===== src/rtl/svsim_stim_sequencer.sv =====
// svsim_stim_sequencer: queues {channel, value, delay} commands from a host and,
// one at a time, waits the requested number of idle cycles before writing the
// value onto the selected channel of a held drive bus.
// Optional feature: define SVSIM_STIM_TIMESTAMP_EN to add a free-running cycle
// counter and the applied_time port that records when each APPLY happened.
module svsim_stim_sequencer #(
    parameter int CHANNELS = 4,
    parameter int WIDTH    = 32,
    parameter int DEPTH    = 8,
    parameter int DELAY_W  = 16,
    localparam int CW      = (CHANNELS > 1) ? $clog2(CHANNELS) : 1,
    localparam int AW      = $clog2(DEPTH)
) (
    input  logic                      clock,
    input  logic                      reset,
    input  logic                      cmd_valid,
    output logic                      cmd_ready,
    input  logic [CW-1:0]             cmd_chan,
    input  logic [WIDTH-1:0]          cmd_value,
    input  logic [DELAY_W-1:0]        cmd_delay,
    input  logic                      flush,
    output logic [CHANNELS*WIDTH-1:0] drive,
    output logic                      applied_valid,
    output logic [CW-1:0]             applied_chan,
    output logic                      busy,
    output logic [AW:0]               fifo_count,
    output logic                      err_chan
`ifdef SVSIM_STIM_TIMESTAMP_EN
    ,
    output logic [63:0]               applied_time
`endif
);

    typedef enum logic [1:0] {
        S_IDLE  = 2'd0,
        S_WAIT  = 2'd1,
        S_APPLY = 2'd2
    } state_t;

    localparam logic [CW:0]      CH_LIMIT = (CW + 1)'(CHANNELS);
    localparam logic [AW:0]      FULL_CNT = (AW + 1)'(DEPTH);
    localparam logic [AW:0]      ONE_CNT  = (AW + 1)'(1);
    localparam logic [AW-1:0]    PTR_ONE  = AW'(1);
    localparam logic [DELAY_W-1:0] DLY_ONE = DELAY_W'(1);

    // Command storage (data only, never reset)
    logic [CW-1:0]      fifo_chan_q  [DEPTH];
    logic [WIDTH-1:0]   fifo_value_q [DEPTH];
    logic [DELAY_W-1:0] fifo_delay_q [DEPTH];

    logic [AW-1:0]      wr_ptr_q, rd_ptr_q;
    logic [AW:0]        count_q, count_d;
    logic               push, pop, empty, full, head_ok, enter_apply;

    state_t             state_q;
    logic [DELAY_W-1:0] delay_q;
    logic [CW-1:0]      cur_chan_q;
    logic [WIDTH-1:0]   cur_value_q;
    logic               cur_ok_q;
    logic               applied_valid_q;
    logic [CW-1:0]      applied_chan_q;
    logic [CHANNELS*WIDTH-1:0] drive_q;
    logic               err_q;

    // Handshake, pop decision and occupancy bookkeeping
    always_comb begin
        empty     = (count_q == '0);
        full      = (count_q == FULL_CNT);
        // No bypass: a full FIFO refuses even if the head is leaving this cycle.
        cmd_ready = !full && !flush && !reset;
        push      = cmd_valid && cmd_ready;
        pop       = (state_q == S_IDLE) && !empty && !flush && !reset;
        head_ok   = ({1'b0, fifo_chan_q[rd_ptr_q]} < CH_LIMIT);
        count_d   = count_q;
        if (push && !pop) begin
            count_d = count_q + ONE_CNT;
        end else if (!push && pop) begin
            count_d = count_q - ONE_CNT;
        end
        enter_apply = !reset && !flush &&
                      ((pop && (fifo_delay_q[rd_ptr_q] == '0)) ||
                       ((state_q == S_WAIT) && (delay_q == DLY_ONE)));
    end

    // FIFO storage write port
    always_ff @(posedge clock) begin
        if (push) begin
            fifo_chan_q[wr_ptr_q]  <= cmd_chan;
            fifo_value_q[wr_ptr_q] <= cmd_value;
            fifo_delay_q[wr_ptr_q] <= cmd_delay;
        end
    end

    // FIFO pointers and count; flush empties the queue like reset does
    always_ff @(posedge clock) begin
        if (reset || flush) begin
            wr_ptr_q <= '0;
            rd_ptr_q <= '0;
            count_q  <= '0;
        end else begin
            if (push) begin
                wr_ptr_q <= wr_ptr_q + PTR_ONE;
            end
            if (pop) begin
                rd_ptr_q <= rd_ptr_q + PTR_ONE;
            end
            count_q <= count_d;
        end
    end

    // Sequencing FSM: IDLE pops, WAIT counts the delay, APPLY writes the channel
    always_ff @(posedge clock) begin
        if (reset) begin
            state_q         <= S_IDLE;
            delay_q         <= '0;
            applied_valid_q <= 1'b0;
            applied_chan_q  <= '0;
            drive_q         <= '0;
            err_q           <= 1'b0;
        end else if (flush) begin
            // Drop anything in flight; drive and the error flag are kept.
            state_q         <= S_IDLE;
            delay_q         <= '0;
            applied_valid_q <= 1'b0;
            applied_chan_q  <= '0;
        end else begin
            case (state_q)
                S_IDLE: begin
                    applied_valid_q <= 1'b0;
                    applied_chan_q  <= '0;
                    if (pop) begin
                        cur_chan_q  <= fifo_chan_q[rd_ptr_q];
                        cur_value_q <= fifo_value_q[rd_ptr_q];
                        cur_ok_q    <= head_ok;
                        if (fifo_delay_q[rd_ptr_q] == '0) begin
                            state_q         <= S_APPLY;
                            applied_valid_q <= head_ok;
                            applied_chan_q  <= head_ok ? fifo_chan_q[rd_ptr_q] : '0;
                        end else begin
                            delay_q <= fifo_delay_q[rd_ptr_q];
                            state_q <= S_WAIT;
                        end
                    end
                end
                S_WAIT: begin
                    delay_q <= delay_q - DLY_ONE;
                    if (delay_q == DLY_ONE) begin
                        state_q         <= S_APPLY;
                        applied_valid_q <= cur_ok_q;
                        applied_chan_q  <= cur_ok_q ? cur_chan_q : '0;
                    end
                end
                S_APPLY: begin
                    state_q         <= S_IDLE;
                    applied_valid_q <= 1'b0;
                    applied_chan_q  <= '0;
                    if (cur_ok_q) begin
                        for (int k = 0; k < CHANNELS; k++) begin
                            if (cur_chan_q == CW'(k)) begin
                                drive_q[k*WIDTH +: WIDTH] <= cur_value_q;
                            end
                        end
                    end else begin
                        err_q <= 1'b1;
                    end
                end
                default: begin
                    state_q         <= S_IDLE;
                    applied_valid_q <= 1'b0;
                    applied_chan_q  <= '0;
                end
            endcase
        end
    end

`ifdef SVSIM_STIM_TIMESTAMP_EN
    logic [63:0] ts_q;
    logic [63:0] time_q;

    // Free-running cycle counter; the APPLY cycle's count is latched and held
    always_ff @(posedge clock) begin
        if (reset) begin
            ts_q   <= '0;
            time_q <= '0;
        end else begin
            ts_q <= ts_q + 64'd1;
            if (enter_apply) begin
                time_q <= ts_q + 64'd1;
            end
        end
    end

    assign applied_time = time_q;
`endif

    assign drive         = drive_q;
    assign applied_valid = applied_valid_q;
    assign applied_chan  = applied_chan_q;
    assign busy          = (state_q != S_IDLE) || !empty;
    assign fifo_count    = count_q;
    assign err_chan      = err_q;

endmodule


===== config.mk =====
export PLATFORM = asap7
export DESIGN_NAME = svsim_stim_sequencer
export DESIGN_NICKNAME = d
export VERILOG_FILES = /design/src/rtl/svsim_stim_sequencer.sv
export SDC_FILE = /design/constraint.sdc
export NUM_CORES = 1
export LEC_CHECK = 0
export ABC_AREA = 1
export BUFFER_PORTS_ARGS = -buffer_cell BUFx2_ASAP7_75t_R
export CELL_PAD_IN_SITES_DETAIL_PLACEMENT = 1
export CELL_PAD_IN_SITES_GLOBAL_PLACEMENT = 1
export CORE_ASPECT_RATIO = 1.2
export CORE_MARGIN = 1
export CORE_UTILIZATION = 41
export CORNER = BC
export CTS_CLUSTER_DIAMETER = 10
export DETAILED_ROUTE_END_ITERATION = 12
export MAX_ROUTING_LAYER = M5
export PLACE_DENSITY_LB_ADDON = 0.1
export SLEW_MARGIN = 5
export SYNTH_ARGS = -nofsm -noshare
export SYNTH_HDL_FRONTEND = slang
export SYNTH_SLANG_ARGS = --single-unit

===== constraint.sdc =====
# times in ps, capacitances in fF
create_clock -name clock -period 300 [get_ports clock]
set_clock_uncertainty 15 [all_clocks]
set_input_delay 90 -clock clock [delete_from_list [all_inputs] [get_ports clock]]
set_output_delay 90 -clock clock [all_outputs]
set_load 1 [all_outputs]

Word level (Yosys, flattened, before mapping)
Memory sizes are Yosys's and may differ from the RTL's. A register that Yosys moved wholly into a read port is not among the register bits.
Cells that the tools add are included.
- bitwise gates (word level): 2
- muxes and demuxes: 23
- shifts and indexed selects: 0
- add/subtract/negate cells: 5
- equality and inequality tests: 10
- multiply operators: 0
- div/mod/pow operators: 0
- reduce and logical (&&, ||, !) cells: 31
- magnitude comparators: 0
- operators with widths (cell ; count):
    16-bit 2-to-1 mux ; 2
    16-bit case mux with 2 select lines ; 1
    16-bit by 1-bit == test with 1-bit output (second input constant) ; 1
    16-bit logical NOT ; 1
    16-bit by 1-bit subtractor with 16-bit output (second input constant) ; 1
    3-bit AND reduction ; 5
    2-bit 2-to-1 mux ; 6
    3-bit 2-to-1 mux ; 4
    1-bit logical AND ; 8
    4-bit 2-to-1 mux ; 2
    2-bit case mux with 2 select lines ; 2
    3-bit by 1-bit adder with 3-bit output (second input constant) ; 2
    2-bit == test (second input constant) ; 3
    1-bit logical NOT ; 6
    2-bit nonzero test ; 3
    1-bit 2-to-1 mux ; 5
    4-bit by 1-bit adder with 4-bit output (second input constant) ; 1
    2-bit by 1-bit == test with 1-bit output (second input constant) ; 2
    4-bit == test (second input constant) ; 1
    2-bit logical NOT ; 2
    4-bit logical NOT ; 1
    2-bit inequality test (second input constant) ; 2
    4-bit AND reduction ; 1
    4-bit by 1-bit subtractor with 4-bit output (second input constant) ; 1
    6 further kinds ; 8
- output and inout port bits: 138
- memories: 3
- bits of input ports: 54
- memory bits (writable): 400
- word-level logic and storage cells: 86
- bits in read-only memories: 0
- latch bits: 0
- flip-flop bits (word level): 161
- memories (memory ; words ; width ; rd ports ; clocked after memory_dff ; write ports ; line ; text):
    fifo_value_q ; 8 ; 32 ; 1 ; 1 ; 1 ; 48 ; logic [WIDTH-1:0] fifo_value_q [DEPTH];
    fifo_delay_q ; 8 ; 16 ; 1 ; 1 ; 1 ; 49 ; logic [DELAY_W-1:0] fifo_delay_q [DEPTH];
    fifo_chan_q ; 8 ; 2 ; 1 ; 1 ; 1 ; 47 ; logic [CW-1:0] fifo_chan_q [DEPTH];

Depth between registers and ports, before layout
Gate-level depths: netlist (run 1).
- depth after elaboration: 9
- mapped depth: 15
- depth with buffers taken out: 13

Least setup slack after synthesis (run 1)
No wires, ideal clock.
- path type: in2reg
- start point: in reset
- end point: reg count_q[2], in the netlist fifo_count[2]
- setup slack: -9.1 ps
- data required time: 269.9 ps
- stages: 12
- buffers on the path: 0
- data arrival time: 279.0 ps
- setup time: 15.1 ps
- cells stage by stage: NOR2x1 > INVx1 > AO21x1 > NOR2x1 > NOR2x1 > INVx1 > FAx1 > INVx1 > NOR2x1 > AO21x1 > AOI21x1 > OA21x2
- cells in the longest elaborated chain, start to end: 6
- elaborated cells between the ends (all ways): 11
- those cells by class: mux (1); reduce/logical (10)
- RTL lines (item ; line ; text):
    from (decl) ; 15 ; input logic reset,
    1-bit logical NOT ; n/a ;
    1-bit logical AND ; 70 ; cmd_ready = !full && !flush && !reset;
    1-bit logical AND ; 71 ; push = cmd_valid && cmd_ready;
    1-bit logical NOT ; 77 ; end else if (!push && pop) begin
    1-bit logical AND ; 77 ;
    2-bit nonzero test (no source line) ; n/a ;
    to (signal assigned) ; 107 ; count_q <= count_d;
    to (decl) ; 52 ; logic [AW:0] count_q, count_d;
Several ways; a longest one is shown, not always the timed one.
A chain may end at the register's enable or synchronous reset.

==> results of run 1 <==
-- metal layers --
layer / GRT usage (%) / vias to the layer above / part of all wire (%)
M2: 22.4 / 15600 / 39
M5: 1.85 / 0 / 2.3
M4: 1.91 / 184 / 4.3
M7: - / - / 0
M1: - / 10900 / -
M3: 24.8 / 726 / 55
M6: - / 0 / 0
-- per-stage QoR --
stage	setup slack (ps)	power [µW]	instance area, µm²
after floorplan	0.951	4180	404
after global placement	-7.83	4400	432
after detailed placement	-7.75	4410	432
after CTS	-0.816	6830	448
after global routing	-7.73	6960	452
final	2.09	6800	452
-- cell usage after synthesis (all sizes together) --
master,count
XOR2,6
AOI21,116
NAND2,531
OR5,1
DFFHQN,596
NAND3,12
AO22,9
FA,1
OR4,2
AO221,17
OA211,157
OAI22,23
NOR2,285
AND2,17
OAI21,82
AND4,8
TIELO,1
OA21,355
OR2,1
BUF,218
NOR3,6
INV,464
AO21,325
AND3,9
-- layout make-up --
cell class                      count  area share, %
Clock buffer                       52           3.15
Tap cell                          318           2.05
Timing Repair Buffer              406           8.63
Tie cell                            1        0.00967
Sequential cell                   596           38.4
Inverter                          464           4.53
Multi-Input combinational cell   1963           42.9
Clock inverter                      7          0.268
-- worst paths after layout --
kind,startpoint,end,slack [ps],cells after the start
setup reg to reg,register,delay_q[4]$_SDFFE_PP0P_,2,15
hold reg to reg,fifo_value_q[6][19]$_DFFE_PP_,fifo_value_q[6][19]$_DFFE_PP_,29,2
setup / recovery,register,delay_q[4]$_SDFFE_PP0P_,2,15
hold / removal,cmd_delay[12],fifo_delay_q[3][12]$_DFFE_PP_,22,2
-- placed cells by master (no fill, tap or decap), drive strengths merged, types with 6 or more instances in the layout --
master / count
NOR2: 285
AO21: 325
AND3: 9
XOR2: 6
NAND2: 531
BUF: 458
AND2: 17
NOR3: 6
OAI21: 82
AOI21: 116
OAI22: 23
AND4: 8
AO22: 9
INV: 469
AO221: 17
DFFHQN: 596
OA21: 355
OA211: 157
NAND3: 12
-- sequential cells by signal (all words and copies together) (netlist names), named ones only --
| name | count |
|---|---|
| fifo_delay_q | 128 |
| state_q | 2 |
| fifo_count | 4 |
| cur_value_q | 32 |
| applied_valid | 1 |
| wr_ptr_q | 3 |
| applied_chan | 2 |
| rd_ptr_q | 3 |
| delay_q | 16 |
| cur_chan_q | 2 |
| drive | 128 |
| fifo_chan_q | 16 |
| fifo_value_q | 256 |
-- kinds of logic (layout without fill, tap and decap cells) --
| group | count (synthesis) | after routing | share of synthesized area, % |
|---|---|---|---|
| and+or+nand+nor | 872 | 872 | 19.4 |
| AOI/OAI and AO/OA | 1084 | 1084 | 28.0 |
| xor gates and xnor gates | 6 | 6 | 0.238 |
| DFF | 596 | 596 | 43.0 |
| buffers and inverters | 682 | 929 | 9.33 |
| other | 1 | 1 | 0.0108 |
| adders and majority gates | 1 | 1 | 0.0505 |
-- power breakdown --
part	total [µW]	internal [µW]	switching [µW]	leakage, µW
combinational	797	399	398	0.225
clock	2490	1360	1130	0.0148
sequential	3510	3280	233	0.0880
total	6800	5030	1770	0.328
-- timing repair --
item / CTS / global route
resized for setup: 8 / 47
pin swaps: 0 / 32
hold buffers: 0 / 0
setup buffers: 4 / 24
cloned: 1 / 4
setup endpoints to repair: 13 / 23
==> flow_summary.toml, run 1 <==
[setup_path]
crit_family = "simple AND/OR/NAND/NOR gates"
cp_cell_sequence = "BUFx6f > BUFx6f > BUFx12f > AOI21x1 > NAND2x1 > INVx1 > OAI21x1 > NAND2x1 > NOR2x1 > NAND2x1 > NOR2x1 > AOI21x1 > BUFx6f > NOR3x1 > NOR2x2"
cp_slowest_cell = "DFFHQNx3"
cp.required_ps = 345
cp-end-kind = "register"
critPathKind = "register to register"
startpoint_type = "register"
worstPathArrival_ps = 343
max_stage_delay_ps = 53
critPathMaxFanout = 7
crit_buf_inv = 5

[route]
wl_per_cell_um = 2.64
vias = 27400
ant_nets = 0
wl_m3_mm = 5.50
drt-initial-drc-count = 605
wl_m2_mm = 3.89
wl_mm = 10.1
viasPerCell = 7.19
drc_errors = 0
drt-pass1-iter-count = 4
wl_m4_um = 433

[yosys]
avgSynthCellArea_um2 = 0.125
synth_area_leaders = "DFFHQNx1 (43%), NAND2x1 (11%), OA21x2 (9.0%)"
synthesis.area_um2 = 404
yosysTopAreaCell = "DFFHQNx1"
postSynthCellCount = 3242
yosysWarnings = 1
ys_types = 34
syn_nets = 3297
yosysTopAreaCellShare_pct = 43.0
synth-seq-cells = 596
ys_seq_area_share_pct = 43.0

[placement]
gp_congestion = 0.612
dp_cells = 3718
portBuffers = 190
dp_hpwl_mm = 7.17

[clocking]
cts_root_buf = "BUFx8"
clock_latency_ps = 73
htreeDepth = 2
numCtsBuffers = 34
cts_tree = "built"
clk_pin_slew_ps = 18
clock-sinks = 596
max-clock-path-buffers = 3

[cells_and_area]
postLayoutCoreUtil_pct = 46.1
fillers = 6341
antenna_cells = 0
areaGrowthSynthToFinish_pct = 12.0
layout.nets = 3521
multi_input_area_um2 = 194
seqCellArea_um2 = 174
drive_above_1_share_pct = 30.2
instances_no_fill = 3807

[run]
maxCapViolations = 0

[sta]
period_share_pct = 99.3
fmax_mhz = 3360
rsz0062_at_grt = "yes"
fin_tns_setup_ps = 0
relSlewSlack_pct = 61.4
tightest_slew_ps = 123
hold-worst-slack_ps = 21.5
period_minus_slack_ps = 298
hold_viol = 0
drv_slew = 0
setup_viol = 0

[die]
fp.dieW_um = 30.7
ios = 192
fp.dieArea_mm2 = 0.00112
row_count = 127
die_h_um = 36.4
coreArea_um2 = 981
initial_core_util_pct = 41.2

[min_path]
hp-class = "input port to register"

[global_route]
grt_overflow = 0
grt_pass1_vias = 26500
grt_pass1_wl_mm = 15.0
grt_max_degree = 92
grt_usage_pct = 13.9

[power_and_ir_drop]
p_leak_uw = 0.328
ir_worst_vdd_mv = 5.14
power.density_mw_per_mm2 = 15000

[status]
status = "finished clean"
No activity file was read; power rests on OpenSTA's default activity.
==> inputs of run 2 (changes only) <==
ABC_AREA = unset   (was 1)
==> flow_summary.toml, run 2 <==
[global_route]
grt_overflow = 0
grt_usage_pct = 12.9
grt_max_degree = 56
grt_pass1_vias = 23700
grt_pass1_wl_mm = 13.4

[die]
fp.dieW_um = 29.7
die_h_um = 35.2
fp.dieArea_mm2 = 0.00105
ios = 192
coreArea_um2 = 911
initial_core_util_pct = 41.4
row_count = 122

[placement]
gp_congestion = 0.595
dp_hpwl_mm = 6.27
dp_cells = 3338
portBuffers = 190

[clocking]
htreeDepth = 1
max-clock-path-buffers = 3
cts_root_buf = "BUFx8"
clk_pin_slew_ps = 25
cts_tree = "built"
clock-sinks = 596
clock_latency_ps = 85
numCtsBuffers = 31

[setup_path]
cp-end-kind = "register"
worstPathArrival_ps = 362
startpoint_type = "register"
critPathKind = "register to register"
cp.required_ps = 352
critPathMaxFanout = 12

[sta]
rsz0062_at_grt = "yes"
tightest_slew_ps = 101
hold_viol = 0
period_share_pct = 103
relSlewSlack_pct = 68.4
setup_slack_ps = -9.64
drv_slew = 0
period_minus_slack_ps = 310
setup_viol = 21
fmax_mhz = 3230

[status]
status = "finished, violations left"
violations = "negative setup slack"

[power_and_ir_drop]
power.density_mw_per_mm2 = 15700
ir_worst_vdd_mv = 7.32
total_power_uw = 6540
combPwrFrac_pct = 10.3
p_switching_uw = 1660
p_sw_share_pct = 25.3
p_leak_uw = 0.295
clkPwrFrac_pct = 34.0
p_int_uw = 4880
power_frac_seq_pct = 55.7

[yosys]
synth_area_leaders = "DFFHQNx1 (46%), AO21x1 (13%), NOR2x1 (9.4%)"
yosysTopAreaCell = "DFFHQNx1"
synth_most_common_cell = "DFFHQNx1"
async_reset_ff_share_pct = 0
yosysTopAreaCellShare_pct = 46.1
avgSynthCellArea_um2 = 0.130
synthesis.area_um2 = 377
yosysWarnings = 1
synth-seq-cells = 596
postSynthCellCount = 2901
ys.flop_type = "DFFHQNx1"
ys_types = 38
netlist_top_cells_count = "DFFHQNx1 (596), AO21x1 (543), NOR2x1 (407)"
syn_nets = 2956
ys_seq_area_share_pct = 46.1

[route]
drc_errors = 0
drt-initial-drc-count = 515
wl_mm = 8.75
vias = 24800
viasPerCell = 7.27
ant_nets = 0
drt-pass1-iter-count = 4
wl_per_cell_um = 2.57

[cells_and_area]
instances_no_fill = 3410
postLayoutCoreUtil_pct = 45.8
final_common_cell = "DFFHQNx1"
drive_above_1_share_pct = 31.7
areaGrowthSynthToFinish_pct = 10.7
antenna_cells = 0
regMostFlops = "fifo_value_q"
fillers = 5694
layout.nets = 3135
mostFrequentLayoutCells = "DFFHQNx1 (593), AO21x1 (543), NOR2x1 (404), OA211x2 (239), NAND2x1 (216)"
largest_register_ffs = 256

[min_path]
hp-class = "input port to register"
hp-start = "cmd_value[0]"

[run]
maxCapViolations = 0
[run 2: cell types whose count changed after synthesis, sizes merged, moves of 98 or more]
cell	before	now
NOR2	285	408
AO21	325	543
NAND2	531	216
INV	464	201
AND2	17	157
AOI21	116	18
OA21	355	15
[run 2: worst paths after layout]
kind | to | slack, ps | cells after the start
worst min register to register | cur_value_q[22]$_DFFE_PP_ | 32 | 1
worst min-delay path | fifo_value_q[6][0]$_DFFE_PP_ | 9 | 2
worst max-delay path | delay_q[4]$_SDFFE_PP0P_ | -10 | 11
worst max register to register | delay_q[4]$_SDFFE_PP0P_ | -10 | 11
[run 2: metal layers]
metal	GRT usage, %	up-vias	routed length (µm)
M3	21.0	810	4300
M7	-	-	0
M6	-	0	0
M5	1.88	0	222
M1	-	9941	-
M2	23.5	13900	3820
M4	1.44	127	413
[run 2: final cells by class]
cell class | instances | area (µm²) | share of cell area [%]
clock buffer | 48 | 12.0 | 2.88
clock inverter | 9 | 1.34 | 0.321
inverter | 201 | 8.88 | 2.13
timing repair buffer | 394 | 36.9 | 8.84
sequential | 596 | 174 | 41.6
multi-input combinational | 1855 | 176 | 42.1
tap | 306 | 8.92 | 2.14
tie | 1 | 0.0437 | 0.0105
[run 2: critical path: stages (launching register included)]
cell	delay (ps)
DFFHQNx2	44
BUFx6f	17
BUFx12f	16
NAND2x1	7
OA211x2	27
OR3x1	24
AO22x2	21
OR5x1	40
NOR3x2	22
BUFx6f	19
OR3x1	12
AND4x1	22
[run 2: logic make-up (layout without fill, tap and decap cells)]
group                      count (synthesis)  count (layout)  synth area share [%]
adders and majority gates                  1               1                0.0541
AOI/OAI and AO/OA                        888             888                  23.6
buffers and inverters                    449             652                  7.44
xor gates and xnor gates                  14              14                 0.595
DFF                                      596             596                  46.1
and+or+nand+nor                          952             952                  22.2
other                                      1               1                0.0116
[run 2: stage by stage]
stage,setup TNS [ps],hold WS [ps],setup WS [ps],area [µm²]
4_1_cts,-83.8,6.13,-6.31,417
2_1_floorplan,-38.8,29.2,-23.3,377
6_report,-124,9.35,-9.64,418
3_3_place_gp,-132,31.6,-5.96,402
3_5_place_dp,-397,32.1,-10.7,402
5_1_grt,-313,8.01,-17.5,418
[run 2: what timing repair did]
item,4_1_cts,5_1_grt
hold buffers,0,0
pin swaps,5,3
cloned,3,0
setup buffers,6,7
resized for setup,10,2
endpoints found under the setup margin,22,22
[run 2: power groups by stage]
stage          clock network, µW  logic [µW]  registers (µW)
6_report                    2230         673            3640
5_1_grt                     2340         708            3660
3_3_place_gp                   0         659            3750
2_1_floorplan                  0         765            3550
3_5_place_dp                   0         667            3750
4_1_cts                     2260         672            3650
